`src/rtl/mult_share_arbiter.sv`:
```
`default_nettype none
// ============================================================================
// Module   : mult_share_arbiter (with internal wallace_tree_multiplier)
// Purpose  : Shares one combinational Wallace-tree multiplier among NUM_REQ
//            requesters. Round-robin grant into an operand stage (S1), whose
//            registers feed the multiplier; the product is captured in S2 and
//            returned on a single response bus tagged with the requester ID.
//            Sustains one multiply per cycle.
// Ports    : clk          rising-edge clock
//            reset        asynchronous active-high reset
//            req_valid    per-requester operand valid
//            req_ready    per-requester grant (one-hot or zero, combinational)
//            req_in1/2    packed operands, slice i = [i*W +: W]
//            rsp_valid    product valid
//            rsp_ready    consumer accepts product
//            rsp_id       requester that issued the product
//            rsp_product  full-width unsigned product
//            busy         S1 or S2 occupied
// Revision : 1.0  initial release
// ============================================================================

// Unsigned multiplier: partial products reduced by levels of 3:2 carry-save
// compressors until two rows remain, then one carry-propagate add.
module wallace_tree_multiplier #(
    parameter int A_W = 16,
    parameter int B_W = 16
) (
    input  logic [A_W-1:0]     a,
    input  logic [B_W-1:0]     b,
    output logic [A_W+B_W-1:0] product
);
    localparam int P_W = A_W + B_W;

    // Row count after a given number of reduction levels.
    function automatic int rows_after(input int levels);
        int r;
        r = B_W;
        for (int k = 0; k < levels; k++) begin
            if (r > 2) r = 2 * (r / 3) + (r % 3);
        end
        return r;
    endfunction

    function automatic int num_levels();
        int r;
        int n;
        r = B_W;
        n = 0;
        for (int k = 0; k < B_W; k++) begin
            if (r > 2) begin
                r = 2 * (r / 3) + (r % 3);
                n++;
            end
        end
        return n;
    endfunction

    localparam int LEVELS = num_levels();
    // One spare row so the final adder always has two operands, even for B_W=1.
    localparam int ROWS   = B_W + 1;

    logic [P_W-1:0] tree [LEVELS+1][ROWS];

    for (genvar r = 0; r < ROWS; r++) begin : g_pp
        if (r < B_W) begin : g_pp_row
            assign tree[0][r] = b[r] ? (P_W'(a) << r) : '0;
        end else begin : g_pp_zero
            assign tree[0][r] = '0;
        end
    end

    for (genvar l = 0; l < LEVELS; l++) begin : g_lvl
        localparam int R_IN   = rows_after(l);
        localparam int GROUPS = R_IN / 3;
        localparam int R_OUT  = rows_after(l + 1);
        for (genvar r = 0; r < ROWS; r++) begin : g_row
            if (r < 2 * GROUPS) begin : g_csa
                localparam int G = r / 2;
                if (r % 2 == 0) begin : g_sum
                    assign tree[l+1][r] = tree[l][3*G] ^ tree[l][3*G+1] ^ tree[l][3*G+2];
                end else begin : g_carry
                    // Carry out of the top bit cannot matter: the exact product fits P_W.
                    assign tree[l+1][r] = ((tree[l][3*G]   & tree[l][3*G+1]) |
                                           (tree[l][3*G]   & tree[l][3*G+2]) |
                                           (tree[l][3*G+1] & tree[l][3*G+2])) << 1;
                end
            end else if (r < R_OUT) begin : g_pass
                // Rows left over from an incomplete group of three move down unchanged.
                assign tree[l+1][r] = tree[l][r + GROUPS];
            end else begin : g_zero
                assign tree[l+1][r] = '0;
            end
        end
    end

    assign product = tree[LEVELS][0] + tree[LEVELS][1];
endmodule

module mult_share_arbiter #(
    parameter int NUM_REQ = 4,
    parameter int IN1_W   = 16,
    parameter int IN2_W   = 16,
    parameter int ID_W    = 2
) (
    input  logic                     clk,
    input  logic                     reset,
    input  logic [NUM_REQ-1:0]       req_valid,
    output logic [NUM_REQ-1:0]       req_ready,
    input  logic [NUM_REQ*IN1_W-1:0] req_in1,
    input  logic [NUM_REQ*IN2_W-1:0] req_in2,
    output logic                     rsp_valid,
    input  logic                     rsp_ready,
    output logic [ID_W-1:0]          rsp_id,
    output logic [IN1_W+IN2_W-1:0]   rsp_product,
    output logic                     busy
);
    localparam int PROD_W = IN1_W + IN2_W;

    logic                op_valid;
    logic [IN1_W-1:0]    op_a;
    logic [IN2_W-1:0]    op_b;
    logic [ID_W-1:0]     op_id;
    logic [ID_W-1:0]     rr_ptr;

    logic                s2_adv;
    logic                s1_free;
    logic                grant_found;
    logic [ID_W-1:0]     grant_idx;
    logic [ID_W:0]       cand;
    logic                xfer;
    logic [ID_W-1:0]     next_ptr;
    logic [PROD_W-1:0]   mult_out;

    logic [IN1_W-1:0]    in1_arr [NUM_REQ];
    logic [IN2_W-1:0]    in2_arr [NUM_REQ];

    for (genvar g = 0; g < NUM_REQ; g++) begin : g_unpack
        assign in1_arr[g] = req_in1[g*IN1_W +: IN1_W];
        assign in2_arr[g] = req_in2[g*IN2_W +: IN2_W];
    end

    assign s2_adv  = !rsp_valid || rsp_ready;
    assign s1_free = !op_valid || s2_adv;

    // Rotating-priority search: walk from the far end toward rr_ptr so the
    // last hit written is the first valid requester at or above rr_ptr.
    always_comb begin
        grant_found = 1'b0;
        grant_idx   = '0;
        cand        = '0;
        for (int k = NUM_REQ - 1; k >= 0; k--) begin
            cand = {1'b0, rr_ptr} + (ID_W+1)'(k);
            if (cand >= (ID_W+1)'(NUM_REQ)) cand = cand - (ID_W+1)'(NUM_REQ);
            if (req_valid[cand[ID_W-1:0]]) begin
                grant_found = 1'b1;
                grant_idx   = cand[ID_W-1:0];
            end
        end
    end

    // Reset gates the grant directly so no requester sees a handshake while
    // the pipeline is being cleared.
    assign xfer = grant_found && s1_free && !reset;

    always_comb begin
        req_ready = '0;
        if (xfer) req_ready[grant_idx] = 1'b1;
    end

    assign next_ptr = (grant_idx == ID_W'(NUM_REQ - 1)) ? '0 : grant_idx + ID_W'(1);

    wallace_tree_multiplier #(
        .A_W (IN1_W),
        .B_W (IN2_W)
    ) u_mult (
        .a       (op_a),
        .b       (op_b),
        .product (mult_out)
    );

    always_ff @(posedge clk or posedge reset) begin
        if (reset) begin
            op_valid    <= 1'b0;
            op_a        <= '0;
            op_b        <= '0;
            op_id       <= '0;
            rr_ptr      <= '0;
            rsp_valid   <= 1'b0;
            rsp_id      <= '0;
            rsp_product <= '0;
        end else begin
            // S1 may refill on the same edge it drains into S2.
            if (s1_free) begin
                op_valid <= xfer;
                if (xfer) begin
                    op_a   <= in1_arr[grant_idx];
                    op_b   <= in2_arr[grant_idx];
                    op_id  <= grant_idx;
                    rr_ptr <= next_ptr;
                end
            end
            if (s2_adv) begin
                rsp_valid <= op_valid;
                if (op_valid) begin
                    rsp_product <= mult_out;
                    rsp_id      <= op_id;
                end
            end
        end
    end

    assign busy = op_valid || rsp_valid;
endmodule
`default_nettype wire
```
`config.mk`:
```
export PLATFORM = ihp-sg13g2
export DESIGN_NAME = mult_share_arbiter
export DESIGN_NICKNAME = d
export VERILOG_FILES = /design/src/rtl/mult_share_arbiter.sv
export SDC_FILE = /design/constraint.sdc
export NUM_CORES = 1
export LEC_CHECK = 0
export ABC_CLOCK_PERIOD_IN_PS = 4100
export BUFFER_PORTS_ARGS = -buffer_cell sg13g2_buf_2
export CORE_UTILIZATION = 31
export CTS_CLUSTER_SIZE = 4
export DETAILED_ROUTE_END_ITERATION = 7
export GPL_TIMING_DRIVEN = 0
export HOLD_SLACK_MARGIN = 0.15
export PLACE_DENSITY_LB_ADDON = 0.05
export SLEW_MARGIN = 20
export SYNTH_ARGS = -nofsm -noshare
export SYNTH_HDL_FRONTEND = slang
export SYNTH_SLANG_ARGS = --single-unit
```
`constraint.sdc`:
```
create_clock -name clk -period 4.1 [get_ports clk]
set_input_delay 0.82 -clock clk [delete_from_list [all_inputs] [get_ports clk]]
set_output_delay 0.82 -clock clk [all_outputs]
set_load 0.01 [all_outputs]
```
Yosys cells after proc, flatten, opt, wreduce, memory -nomap -nowiden
Index checks and enable logic that the tools add are counted.
- output and inout port bits: 40
- RAM bits: 0
- input bits: 135
- bits in latches: 0
- logic and storage cells: 185
- memories kept: 0
- register bits after elaboration: 72
- bits in read-only memories: 0
- order comparisons: 11
- multipliers: 0
- equal/unequal tests: 1
- add/subtract/negate cells: 9
- shift operators: 0
- div/mod/pow operators: 0
- mux-type cells: 46
- reductions and logical operators: 11
- bitwise operators: 99
- operators with widths (cell ; count):
    31-bit bitwise AND ; 42
    31-bit OR ; 28
    32-bit XOR ; 22
    16-bit two-way mux ; 5
    16-bit binary-select mux with 2-bit select ; 2
    32-bit adder ; 1
    32-bit by 18-bit XOR with 32-bit output ; 1
    32-bit by 21-bit XOR with 32-bit output ; 1
    32-bit by 24-bit XOR with 32-bit output ; 1
    32-bit by 27-bit XOR with 32-bit output ; 1
    32-bit by 30-bit XOR with 32-bit output ; 1
    32-bit by 31-bit XOR with 32-bit output ; 1
    31-bit two-way mux ; 1
    30-bit two-way mux ; 1
    29-bit two-way mux ; 1
    28-bit two-way mux ; 1
    27-bit two-way mux ; 1
    26-bit two-way mux ; 1
    25-bit two-way mux ; 1
    24-bit two-way mux ; 1
    23-bit two-way mux ; 1
    22-bit two-way mux ; 1
    21-bit two-way mux ; 1
    20-bit two-way mux ; 1
    other kinds (22) ; 59

Depth between registers and ports, before layout
Gate-level depths: netlist of run 1.
- depth in word-level cells: 20
- gate-level depth with buffers: 29
- depth with buffers taken out: 20

Modules after synthesis
A second synthesis of run 1 with hierarchy kept.
- cells, all modules: 2367
- area total of the unflattened synthesis: 28723.9 um^2
- modules (own cells, without submodules) (module ; times used ; cells each ; area an instance (um^2) ; sequential area each (um^2)):
    wallace_tree_multiplier ; 1 ; 1971 ; 20995.8 ; 0.0
    mult_share_arbiter ; 1 ; 396 ; 7728.1 ; 3527.2

Worst setup path before layout of run 1
Ideal clock, no wire load.
- path kind: register to register
- start point: register op_b[7]
- end point: register rsp_product[28]
- clock period less this slack: 3.212 ns
- stages on the path, launching flop included: 26
- required time: 3.974 ns
- arrival time: 3.086 ns
- library setup time: 0.126 ns
- buffers on the path: 5
- slack: 0.888 ns
- path through: dfrbpq_1 -> buf_16 -> buf_16 -> buf_16 -> a22oi_1 -> o21ai_1 -> xnor2_1 -> xnor2_1 -> a22oi_1 -> or2_1 -> xor2_1 -> xnor2_1 -> buf_2 -> xor2_1 -> mux2_1 -> a22oi_1 -> a22oi_1 -> a221oi_1 -> nand2_2 -> nor3_1 -> a221oi_1 -> buf_2 -> a221oi_1 -> or3_1 -> xnor2_1 -> o21ai_1
- longest elaborated chain between the ends: 19
- elaborated cells between the ends (all ways): 53
- those cells by class: 1 x add/sub; 1 x mux; 51 x bitwise
- RTL lines (element ; line ; source):
    start, declared ; 121 ; logic [IN2_W-1:0] op_b;
    start signal, assigned ; 197 ; op_b <= in2_arr[grant_idx];
    23-bit two-way mux (*) ; 66 ; assign tree[0][r] = b[r] ? (P_W'(a) << r) : '0;
    31-bit bitwise AND ; 83 ; assign tree[l+1][r] = ((tree[l][3*G] & tree[l][3*G+1]) |
    31-bit OR ; 83 ;
    31-bit OR ; 84 ; (tree[l][3*G] & tree[l][3*G+2]) |
    31-bit bitwise AND ; 84 ;
    31-bit OR ; 83 ;
    31-bit OR ; 84 ;
    32-bit XOR (tied with other cells) ; 80 ; assign tree[l+1][r] = tree[l][3*G] ^ tree[l][3*G+1] ^ tree[l][3*G+2];
    [3 not listed] ; n/a ;
    31-bit OR or 32-bit by 31-bit XOR with 32-bit output (tied branches) ; 84, 80 ;
    31-bit bitwise AND, on equally long branches ; 83, 84 ;
    31-bit OR ; 83 ;
    31-bit OR ; 84 ;
    31-bit bitwise AND ; 83 ;
    31-bit OR ; 83 ;
    31-bit OR ; 84 ;
    32-bit adder (*) ; 96 ; assign product = tree[LEVELS][0] + tree[LEVELS][1];
    end signal, assigned ; 205 ; rsp_product <= mult_out;
    end, declared ; 114 ; output logic [IN1_W+IN2_W-1:0] rsp_product,
Mark *: on every way between the ends. The rest lies on a longest branch, timed or not.
A chain may end at the register's enable or synchronous reset.

Final worst setup path of run 1
- start point: register op_a[10]
- end point: register rsp_product[15]
- longest elaborated chain between the ends: 19
- elaborated cells between the ends (all ways): 64
- those cells by class: 1 x add/sub; 6 x mux; 57 x bitwise
- RTL lines (element ; line ; source):
    start, declared ; 120 ; logic [IN1_W-1:0] op_a;
    start signal, assigned ; 196 ; op_a <= in1_arr[grant_idx];
    16-bit two-way mux ; 66 ;
    31-bit bitwise AND (tied with other cells) ; 83 ;
    31-bit OR or 32-bit by 18-bit XOR with 32-bit output (tied branches) ; 83, 80 ;
    31-bit OR (tied with other cells) ; 84 ;
    31-bit bitwise AND (tied with other cells) ; 83 ;
    31-bit OR (tied with other cells) ; 83 ;
    31-bit OR (tied with other cells) ; 84 ;
    31-bit bitwise AND (tied with other cells) ; 83 ;
    [3 not listed] ; n/a ;
    31-bit OR (tied with other cells) ; 83 ;
    31-bit OR (tied with other cells) ; 84 ;
    31-bit bitwise AND (tied with other cells) ; 83 ;
    31-bit OR (tied with other cells) ; 83 ;
    31-bit OR (tied with other cells) ; 84 ;
    32-bit XOR or 31-bit OR (tied branches) ; 80, 83 ;
    32-bit XOR or 31-bit OR (tied branches) ; 80, 84 ;
    32-bit adder (*) ; 96 ;
Marks and branches as above.

==> impl_results.md, run 1 <==
- Outcome: finished with violations
- Failing checks: max-fanout violations, negative setup slack
- Number of H-tree levels: 4
- Slew Limit Fails: 0
- Gpl congestion: 0.5820
- Initial antenna violation count: 0
- Initial core utilization: between 30% and 40%
- DRC viols: 0
- Clock-pin slew on the worst setup and hold paths: 30 ps
- Peak Freq: around 220 MHz
- Final critical-path share of the clock period: 108.5%
- Tightest Pin Transition: around 500 ps
- Die area: ~110000 um2
- Metal4 Wirelength: between 5 and 6 mm
- Metal2 WL: 43.52 mm
- Dpl cells: roughly 2600
- Core Footprint: about 88000 um2
- Hold buffers post-CTS: 0
- Std cell rows: just under 80
- Final wirelength: 92.10 mm
- CP max stage cell: dfrbpq_1
- Synth warn: 1
- Synth Register Bits: 72
- Post-Syn Instances: around 2300
- Final HPWL DP: between 70 and 80 mm
- Worst min path class: register to register
- First-pass GRT wire length: ~130 mm
- Worst-Skew Late Latency: between 200 and 250 ps
- Gr ovfl total: 0
- Final non-filler cell total: just under 3000
- Vias in the first global route: roughly 18000
- CP startpoint kind: register
- Port-buffer cells: between 150 and 200
- Share of post-route cells with drive strength above 1: between 10% and 20%
- Share of the yosys chip area belonging to registers: roughly an eighth
- Synth top area cells: xnor2_1, dfrbpq_1, nand2_1
- Routed vias: around 18000
- I/O pins: between 150 and 200
- CP dominant cell by count: buf_1
- Initial drt markers: 1009
- Clock sinks: 72
- Kind of critical path: register to register
- CTS tree: done
- Synth area leader: xnor2_1
- Setup-failing EPs final: 6
- Count of cell types in the netlist: 38
- Synth top cells by count: nand2_1, xnor2_1, o21ai_1, nor2_1, a21oi_1
- Critical path's largest stage delay: between 150 and 200 ps
- Synth Area per Inst: approximately 12 um2
- Min Tclk post-route: about 4400 ps
- Primary FF master, synth: dfrbpq_1
- # diodes: 0
- Tapcell Cnt: 0
- Worst Clk Skew: about 15 ps
- CP required: between 4000 and 5000 ps
- Clock buffers created by TritonCTS: 17
- Routed len/inst: between 30 and 40 um
- Most common cell in the synthesized netlist: nand2_1
- Synthesized cell area: between 20000 and 30000 um2
- CP Data Arrival Time: ~4600 ps
- DR pass1 iterations: 4
- WL Metal3: 42.87 mm
- DR vias/cell: 6.134
- Crit end category: register
- CTS Root Cell: buf_16
- Die height: 334.7 um
- Yosys top cell area share: between 10% and 20%
- Setup ws final: -349.0 ps
- Pin count of the biggest net entering global routing: 17
- Max cap viols: 0
- Slew HR: about 80%
- Final hold violations: 0
- CP Max Fanout: 8
- Layout Nets: 3019
- Antenna Nets Post-Route: 0
- Clock tree buffer depth: 2
- Area Growth Syn to Fin: 26.60%
- Total Routing Usage GR: between 10% and 20%
- Syn nets: roughly 2400
- Die Width: roughly 330 um
- Max-fanout violation count: 1
- RSZ-0062 raised after global routing: yes
[final timing paths]
check / from / to / slack, ps / depth (start not counted)
min: rsp_product[14] / rsp_product[14] / 280 / 2
min reg2reg: rsp_product[14] / rsp_product[14] / 280 / 2
min in group asynchronous: reset / rsp_product[21] / 1260 / 3
max reg2reg: op_a[10] / rsp_product[15] / -350 / 50
max in group asynchronous: reset / rsp_product[23] / 2070 / 5
max: op_a[10] / rsp_product[15] / -350 / 50
[through the flow]
step	setup WS, ps	util, %	area (um2)	hold slack (ps)	setup TNS [ps]
2_1_floorplan	887.5	-	27850	262.3	0
5_1_grt	-624.4	39.99	35260	297.0	-4512
6_report	-349.0	39.99	35260	277.8	-1176
4_1_cts	-247.4	39.18	34540	284.1	-652.3
3_3_place_gp	-786.6	33.36	29410	270.6	-5802
3_5_place_dp	-1448	34.42	30350	275.0	-15080
[layer usage]
layer | up-vias | share of wire [%] | GRT usage, %
Metal5 | - | 0.13 | 0
Metal4 | 19 | 6.1 | 1.012
Metal3 | 550 | 47 | 18.22
Metal2 | 8103 | 47 | 23.73
Metal1 | 9056 | - | -
[registers in the layout (all words and copies together), names as in the netlist]
name         flops
op_a            16
op_b            16
op_id            2
op_valid         1
rr_ptr           2
rsp_id           2
rsp_product     32
rsp_valid        1
[cell usage in the layout (no fill, tap or decap), types with 7 or more instances in the layout]
cell / synthesis / layout
a21o_1: 61 / 60
a21oi_1: 120 / 102
a21oi_2: 2 / 20
a221oi_1: 23 / 23
a22oi_1: 69 / 69
and2_1: 65 / 65
and3_1: 20 / 20
buf_1: 112 / 365
buf_16: 5 / 38
buf_2: 54 / 263
buf_4: 24 / 37
buf_8: 36 / 107
dfrbpq_1: 72 / 66
inv_1: 44 / 51
mux2_1: 52 / 52
mux4_1: 32 / 32
nand2_1: 400 / 385
nand2_2: 2 / 17
nand2b_1: 45 / 45
nand3_1: 70 / 70
nand3b_1: 7 / 7
nand4_1: 65 / 65
nor2_1: 135 / 127
nor2_2: 1 / 9
nor2b_1: 27 / 25
nor3_1: 35 / 27
nor3_2: 2 / 10
o21ai_1: 218 / 218
or2_1: 46 / 46
or3_1: 17 / 17
xnor2_1: 315 / 315
xor2_1: 110 / 110
[cells by family (layout without fill, tap and decap cells)]
family,after synthesis,in the layout,share of synthesized area [%]
buffers and inverters,275,862,10.65
XOR/XNOR,425,425,22.15
flip-flops,72,72,12.67
AND/OR/NAND/NOR,953,953,28.92
AO/OA/AOI/OAI,494,494,17.84
multiplexers,84,84,7.767
[cell type report]
| type | count | area (um2) |
|---|---|---|
| Clock buffer | 17 | 771.1 |
| Buffer | 226 | 3192 |
| Clock inverter | 8 | 43.55 |
| Sequential cell | 72 | 3538 |
| Timing Repair Buffer | 567 | 5857 |
| Multi-Input combinational cell | 1956 | 21610 |
| Inverter | 44 | 241.3 |
| Fill cell | 5884 | 52910 |
[critical path: cells and delay by family (launching register included)]
kind,cells,cell delay (ps)
AND/OR/NAND/NOR,4,380
buffers and inverters,36,2670
AO/OA/AOI/OAI,5,530
flip-flops,1,190
XOR/XNOR,5,540
[repair_timing]
action | CTS | global route
cloned | 0 | 0
pin swaps | 157 | 107
resized for setup | 301 | 46
setup buffers | 216 | 65
endpoints found under the setup margin | 17 | 15
Power of run 1 is not shown: default switching activity piles up to over one toggle a cycle in this logic, so the estimate is an artifact.
==> inputs of run 2 (changes only) <==
GPL_ROUTABILITY_DRIVEN = 0   (was unset)
HOLD_SLACK_MARGIN = 0.08   (was 0.15)
SKIP_CTS_REPAIR_TIMING = 1   (was unset)
==> run 2 against run 1 <==
Compared with the run above: the run still ends with max-fanout violations, negative setup slack unresolved; setup slack got worse by 120 ps; first-iteration DRC count is 1.1% lower; cell area shrank 3.0%; flip-flop and latch count unchanged; sequential share of layout area increased by 0.30 points; core utilization decreased by 1.2 points; highest routed layer unchanged.
==> impl_results.md, run 2 (synthesis gave the netlist of run 1 again) <==
- Outcome: finished with violations
- Failing checks: max-fanout violations, negative setup slack
- Die area: 112000 um2 (unchanged)
- Critical path's largest stage delay: 200 ps (about the same)
- Clock buffers created by TritonCTS: 17 (unchanged)
- Max cap viols: 0 (unchanged)
- WL Metal3: 42.81 mm (-0.14%)
- Pin count of the biggest net entering global routing: 17 (unchanged)
- Initial core utilization: 31.59% (unchanged)
- Number of H-tree levels: 4 (unchanged)
- Core Footprint: 88170 um2 (unchanged)
- CP dominant cell by count: buf_1
- DR vias/cell: 6.221 (+1.4%)
- Layout fillers: 5953 (+1.2%)
- Worst Clk Skew: 17.99 ps (+2.976 ps)
- Clock tree buffer depth: 2 (unchanged)
- Die Width: 334.7 um (unchanged)
- Kind of critical path: register to register
- Largest registers: rsp_product (32), op_a (16), op_b (16)
- Top layer in use: Metal5
- Layout Nets: 2962 (-1.9%)
- Routed vias: 17625 (-0.58%)
- Min Tclk post-route: 4565 ps (+116.1 ps)
- Setup slack, reg-to-reg: -470 ps (-120 ps)
- Initial drt markers: 998 (-1.1%)
- First-pass GRT wire length: 126.7 mm (-4.2%)
- Kind of cell adding the most delay to the critical path: buffers and inverters
- CTS Root Cell: buf_16
- Initial antenna violation count: 0 (unchanged)
- Crit end category: register
- Setup ws final: -465.0 ps (-116.1 ps)
- Worst min path class: register to register
- Std cell rows: 78 (unchanged)
- Gr ovfl total: 0 (unchanged)
- Max-fanout violation count: 1 (unchanged)
- RSZ-0062 raised after global routing: yes
- Metal2 WL: 43.34 mm (-0.42%)
- DR pass1 iterations: 5 (+1)
- Register with the most flip-flops: rsp_product
- Peak Freq: 219.1 MHz (-2.5%)
- Dpl ws: -1448 ps (unchanged)
- Clock sinks: 72 (unchanged)
- CP Max Fanout: 8 (unchanged)
- Share of post-route cells with drive strength above 1: 17.12% (-0.74 points)
- CP required: 4220 ps (+20 ps)
- Final wirelength: 91.46 mm (-0.69%)
- Antenna Nets Post-Route: 0 (unchanged)
- Max reg flops: 32 (unchanged)
- Most frequent cells in the layout: nand2_1, buf_1, xnor2_1, buf_2, o21ai_1
- Slew HR: 80.98% (+1.2 points)
- Metal4 Wirelength: 5.186 mm (-7.3%)
- Area Growth Syn to Fin: 22.77%
- CP Data Arrival Time: 4680 ps (+130 ps)
- Fin util: 38.78% (-1.2 points)
- DRC viols: 0 (unchanged)
- Port-buffer cells: 172 (unchanged)
- Routed len/inst: 32.28 um (+1.3%)
- Tightest Pin Transition: 476.9 ps (-31.22 ps)
- Die height: 334.7 um (unchanged)
- CTS tree: done
- CP max stage cell: xor2_1
- CP startpoint kind: register
- Total Routing Usage GR: 10.22% (-0.39 points)
- Worst-Skew Late Latency: 250 ps (about the same)
- # diodes: 0 (unchanged)
- Vias in the first global route: 16965 (-4.1%)
- Crit path buf inv count: 36 (unchanged)
- Final HPWL DP: 75.80 mm (unchanged)
- I/O pins: 175 (unchanged)
- Slew Limit Fails: 0 (unchanged)
- Clock-pin slew on the worst setup and hold paths: 30 ps (about the same)
- Most common cell after layout, fill and taps aside: nand2_1
- Final critical-path share of the clock period: 111.3% (+2.8 points)
- Tapcell Cnt: 0 (unchanged)
- Setup-failing EPs final: 7 (+1)
- Final hold violations: 0 (unchanged)
## run 2: cell count changes in the layout (fill, tap and decap cells not counted), sizes merged
| cell | previous run | this run |
|---|---|---|
| buf | 810 | 753 |
## run 2: layout make-up
type,count,area (um2),share of cell area (%)
Multi-Input combinational cell,1956,21580,63.12
Clock inverter,8,43.55,0.1274
Inverter,44,239.5,0.7005
Timing Repair Buffer,508,5064,14.81
Sequential cell,72,3533,10.33
Clock buffer,17,771.1,2.255
Buffer,228,2957,8.650
## run 2: stage by stage
stage / instance area (um2) / std cells / hold WS [ps] / TNS (ps)
floorplan: 27850 / 2303 / 262.3 / 0
global placement: 29410 / 2475 / 270.6 / -5802
detailed placement: 30350 / 2604 / 275.0 / -15080
CTS: 31160 / 2629 / 284.1 / -15930
global route: 34190 / 2833 / 297.0 / -5905
finish: 34190 / 2833 / 277.9 / -2028
## run 2: layer usage
layer,up-vias,global-route usage (%)
Metal5,-,0
Metal4,14,0.7778
Metal1,8928,-
Metal2,8137,22.48
Metal3,546,18.02
## run 2: final timing paths
| kind | from | endpoint | cells after the start |
|---|---|---|---|
| max reg2reg | op_b[6] | rsp_product[9] | 48 |
| max | op_b[6] | rsp_product[9] | 48 |
| min reg2reg | rsp_product[14] | rsp_product[14] | 2 |
| min in group asynchronous | reset | rsp_product[21] | 3 |
| min | rsp_product[14] | rsp_product[14] | 2 |
| max in group asynchronous | reset | rsp_id[0] | 6 |
## run 2: tightest hold or removal path, stage by stage, from the launching register on
cell	delay (ps)
dfrbpq_1	170
nand2_1	40
o21ai_1	40
Power of run 2 is left out for the same reason.
==> inputs of run 3 (changes only) <==
PLACE_DENSITY = 0.49   (was unset)
PLACE_DENSITY_LB_ADDON = unset   (was 0.05)
==> run 3 against run 2 <==
Compared with the run above: the run still ends with max-fanout violations, negative setup slack unresolved; non-clock buffer count decreased by 46; via count is 0.49% higher; wire length down 2.8%; global-route usage is 0.23 points lower; sequential share of layout area is 0.080 points higher; first-iteration DRC count up 18%; core utilization fell by 0.30 points; final cell count decreased by 1.6%; flip-flop and latch count is the same; critical path depth fell by 18; worst hold slack got worse by 1.5 ps.
==> impl_results.md, run 3 (synthesis gave the netlist of run 1 again) <==
- Most frequent cells in the layout: nand2_1, xnor2_1, buf_1, buf_2, o21ai_1
- CP startpoint: op_a[2]
- Routed vias: 17711 (+0.49%)
- Final hold violations: 0 (unchanged)
- Worst min path class: register to register
- Tightest Pin Transition: 507.8 ps (+30.83 ps)
- Antenna Nets Post-Route: 0 (unchanged)
- Layout Nets: 2916 (-1.6%)
- CP max stage cell: a221oi_1
- Setup-failing EPs final: 8 (+1)
- Final wirelength: 88.91 mm (-2.8%)
- Failing checks: max-fanout violations, negative setup slack
- Final critical-path share of the clock period: 109.5% (-1.9 points)
- Routed len/inst: 31.90 um (-1.2%)
- Most common cell after layout, fill and taps aside: nand2_1
- Std cell rows: 78 (unchanged)
- CP startpoint kind: register
- Setup ws final: -387.5 ps (+77.53 ps)
- Worst-Skew Late Latency: 240 ps (about the same)
- Clock-pin slew on the worst setup and hold paths: 30 ps (about the same)
- # diodes: 0 (unchanged)
- Outcome: finished with violations
- Setup slack, reg-to-reg: -390 ps (+80 ps)
- Peak Freq: 222.8 MHz (+1.7%)
- I/O pins: 175 (unchanged)
- Vias in the first global route: 16963 (-0.012%)
- Tapcell Cnt: 0 (unchanged)
- First-pass GRT wire length: 125.9 mm (-0.65%)
- Initial antenna violation count: 0 (unchanged)
- Total Routing Usage GR: 9.991% (-0.23 points)
- Clock buffers created by TritonCTS: 17 (unchanged)
- Crit end category: register
- Worst Setup EP: rsp_product[29]
- Number of H-tree levels: 4 (unchanged)
- CP dominant cell by count: buf_2
- DRC viols: 0 (unchanged)
- Clock tree buffer depth: 2 (unchanged)
- Port-buffer cells: 172 (unchanged)
- Pin count of the biggest net entering global routing: 17 (unchanged)
- Share of post-route cells with drive strength above 1: 16.83% (-0.29 points)
- Max cap viols: 0 (unchanged)
- Initial drt markers: 1175 (+18%)
- Core Footprint: 88170 um2 (unchanged)
- WL Metal3: 41.11 mm (-4.0%)
- Kind of critical path: register to register
- Max-fanout violation count: 1 (unchanged)
- CP Data Arrival Time: 4580 ps (-100 ps)
- CTS tree: done
- CTS Root Cell: buf_16
- Worst Clk Skew: 14.55 ps (-3.445 ps)
- Initial core utilization: 31.59% (unchanged)
- Die area: 112000 um2 (unchanged)
- Largest registers: rsp_product (32), op_a (16), op_b (16)
- Area Growth Syn to Fin: 21.83%
- DR pass1 iterations: 5 (unchanged)
- Gr ovfl total: 0 (unchanged)
- Register with the most flip-flops: rsp_product
- CP Max Fanout: 8 (unchanged)
- Kind of cell adding the most delay to the critical path: compound AO/OA/AOI/OAI gates
- Metal2 WL: 41.91 mm (-3.3%)
- Crit Reg-Reg Startpoint: op_a[2]
- CP required: 4190 ps (-30 ps)
- Critical path's largest stage delay: 420 ps (+220 ps)
- Final HPWL DP: 73.63 mm (-2.9%)
- RSZ-0062 raised after global routing: yes
- Slew HR: 79.75% (-1.2 points)
- Dpl ws: -1461 ps (-13.59 ps)
- R2R cell count: 30 (-38%)
- FF-to-FF End: rsp_product[29]
- Metal4 Wirelength: 5.752 mm (+11%)
- Min Tclk post-route: 4488 ps (-77.53 ps)
- DR vias/cell: 6.355 (+2.1%)
- Stages on the worst setup path: 30 (-38%)
- Crit path buf inv count: 10 (-72%)
- Max reg flops: 32 (unchanged)
- Die height: 334.7 um (unchanged)
- Die Width: 334.7 um (unchanged)
- Slew Limit Fails: 0 (unchanged)
- Clock sinks: 72 (unchanged)
run 3: changes by cell type in the layout (fill, tap and decap cells not counted), moves of 5 or more:
cell	previous run	this run
buf_1	327	281
buf_16	29	34
buf_2	261	252
buf_4	52	61
buf_8	84	79
nand2_1	386	393
nand2_2	16	9
run 3: worst register-to-register path: cells and delay by family, from the launching register on:
kind	cells	stage delay, ps
AOI/OAI and AO/OA	9	1370
and+or+nand+nor	8	1080
xor gates and xnor gates	3	420
DFF	1	170
buffers and inverters	10	1300
run 3: worst min-delay path by stage:
stage | cells after the start | to | from | slack (ps)
6_report | 2 | rsp_product[13] | rsp_product[13] | 280
3_5_place_dp | 2 | rsp_product[13] | rsp_product[13] | 280
4_1_cts | 2 | rsp_product[13] | rsp_product[13] | 280
5_1_grt | 2 | rsp_product[13] | rsp_product[13] | 290
2_1_floorplan | 2 | op_id[1] | op_id[1] | 260
3_3_place_gp | 2 | rsp_product[18] | rsp_product[18] | 270
run 3: final cells by class:
class | count | area (um2)
multi-input combinational | 1956 | 21500
timing repair buffer | 461 | 4824
inverter | 44 | 239.5
buffer | 229 | 3021
clock buffer | 17 | 771.1
clock inverter | 8 | 43.55
fill | 5836 | 54240
sequential | 72 | 3533
run 3: per-layer routing:
metal / up-vias / part of all wire, % / global-route usage [%]
Metal1: 8840 / - / -
Metal2: 8161 / 47 / 22.30
Metal3: 687 / 46 / 17.26
Metal4: 23 / 6.5 / 0.8684
Metal5: - / 0.16 / 0
run 3: through the flow:
step	TNS (ps)	hold WS (ps)	cells	utilization [%]	instance area (um2)
floorplan	0	262.3	2303	-	27850
global placement	-5127	273.2	2475	33.36	29410
detailed placement	-16190	276.5	2603	34.41	30340
CTS	-16550	284.7	2628	35.33	31150
global route	-3362	292.1	2787	38.48	33930
finish	-1198	276.4	2787	38.48	33930
Power of run 3 is left out for the same reason.
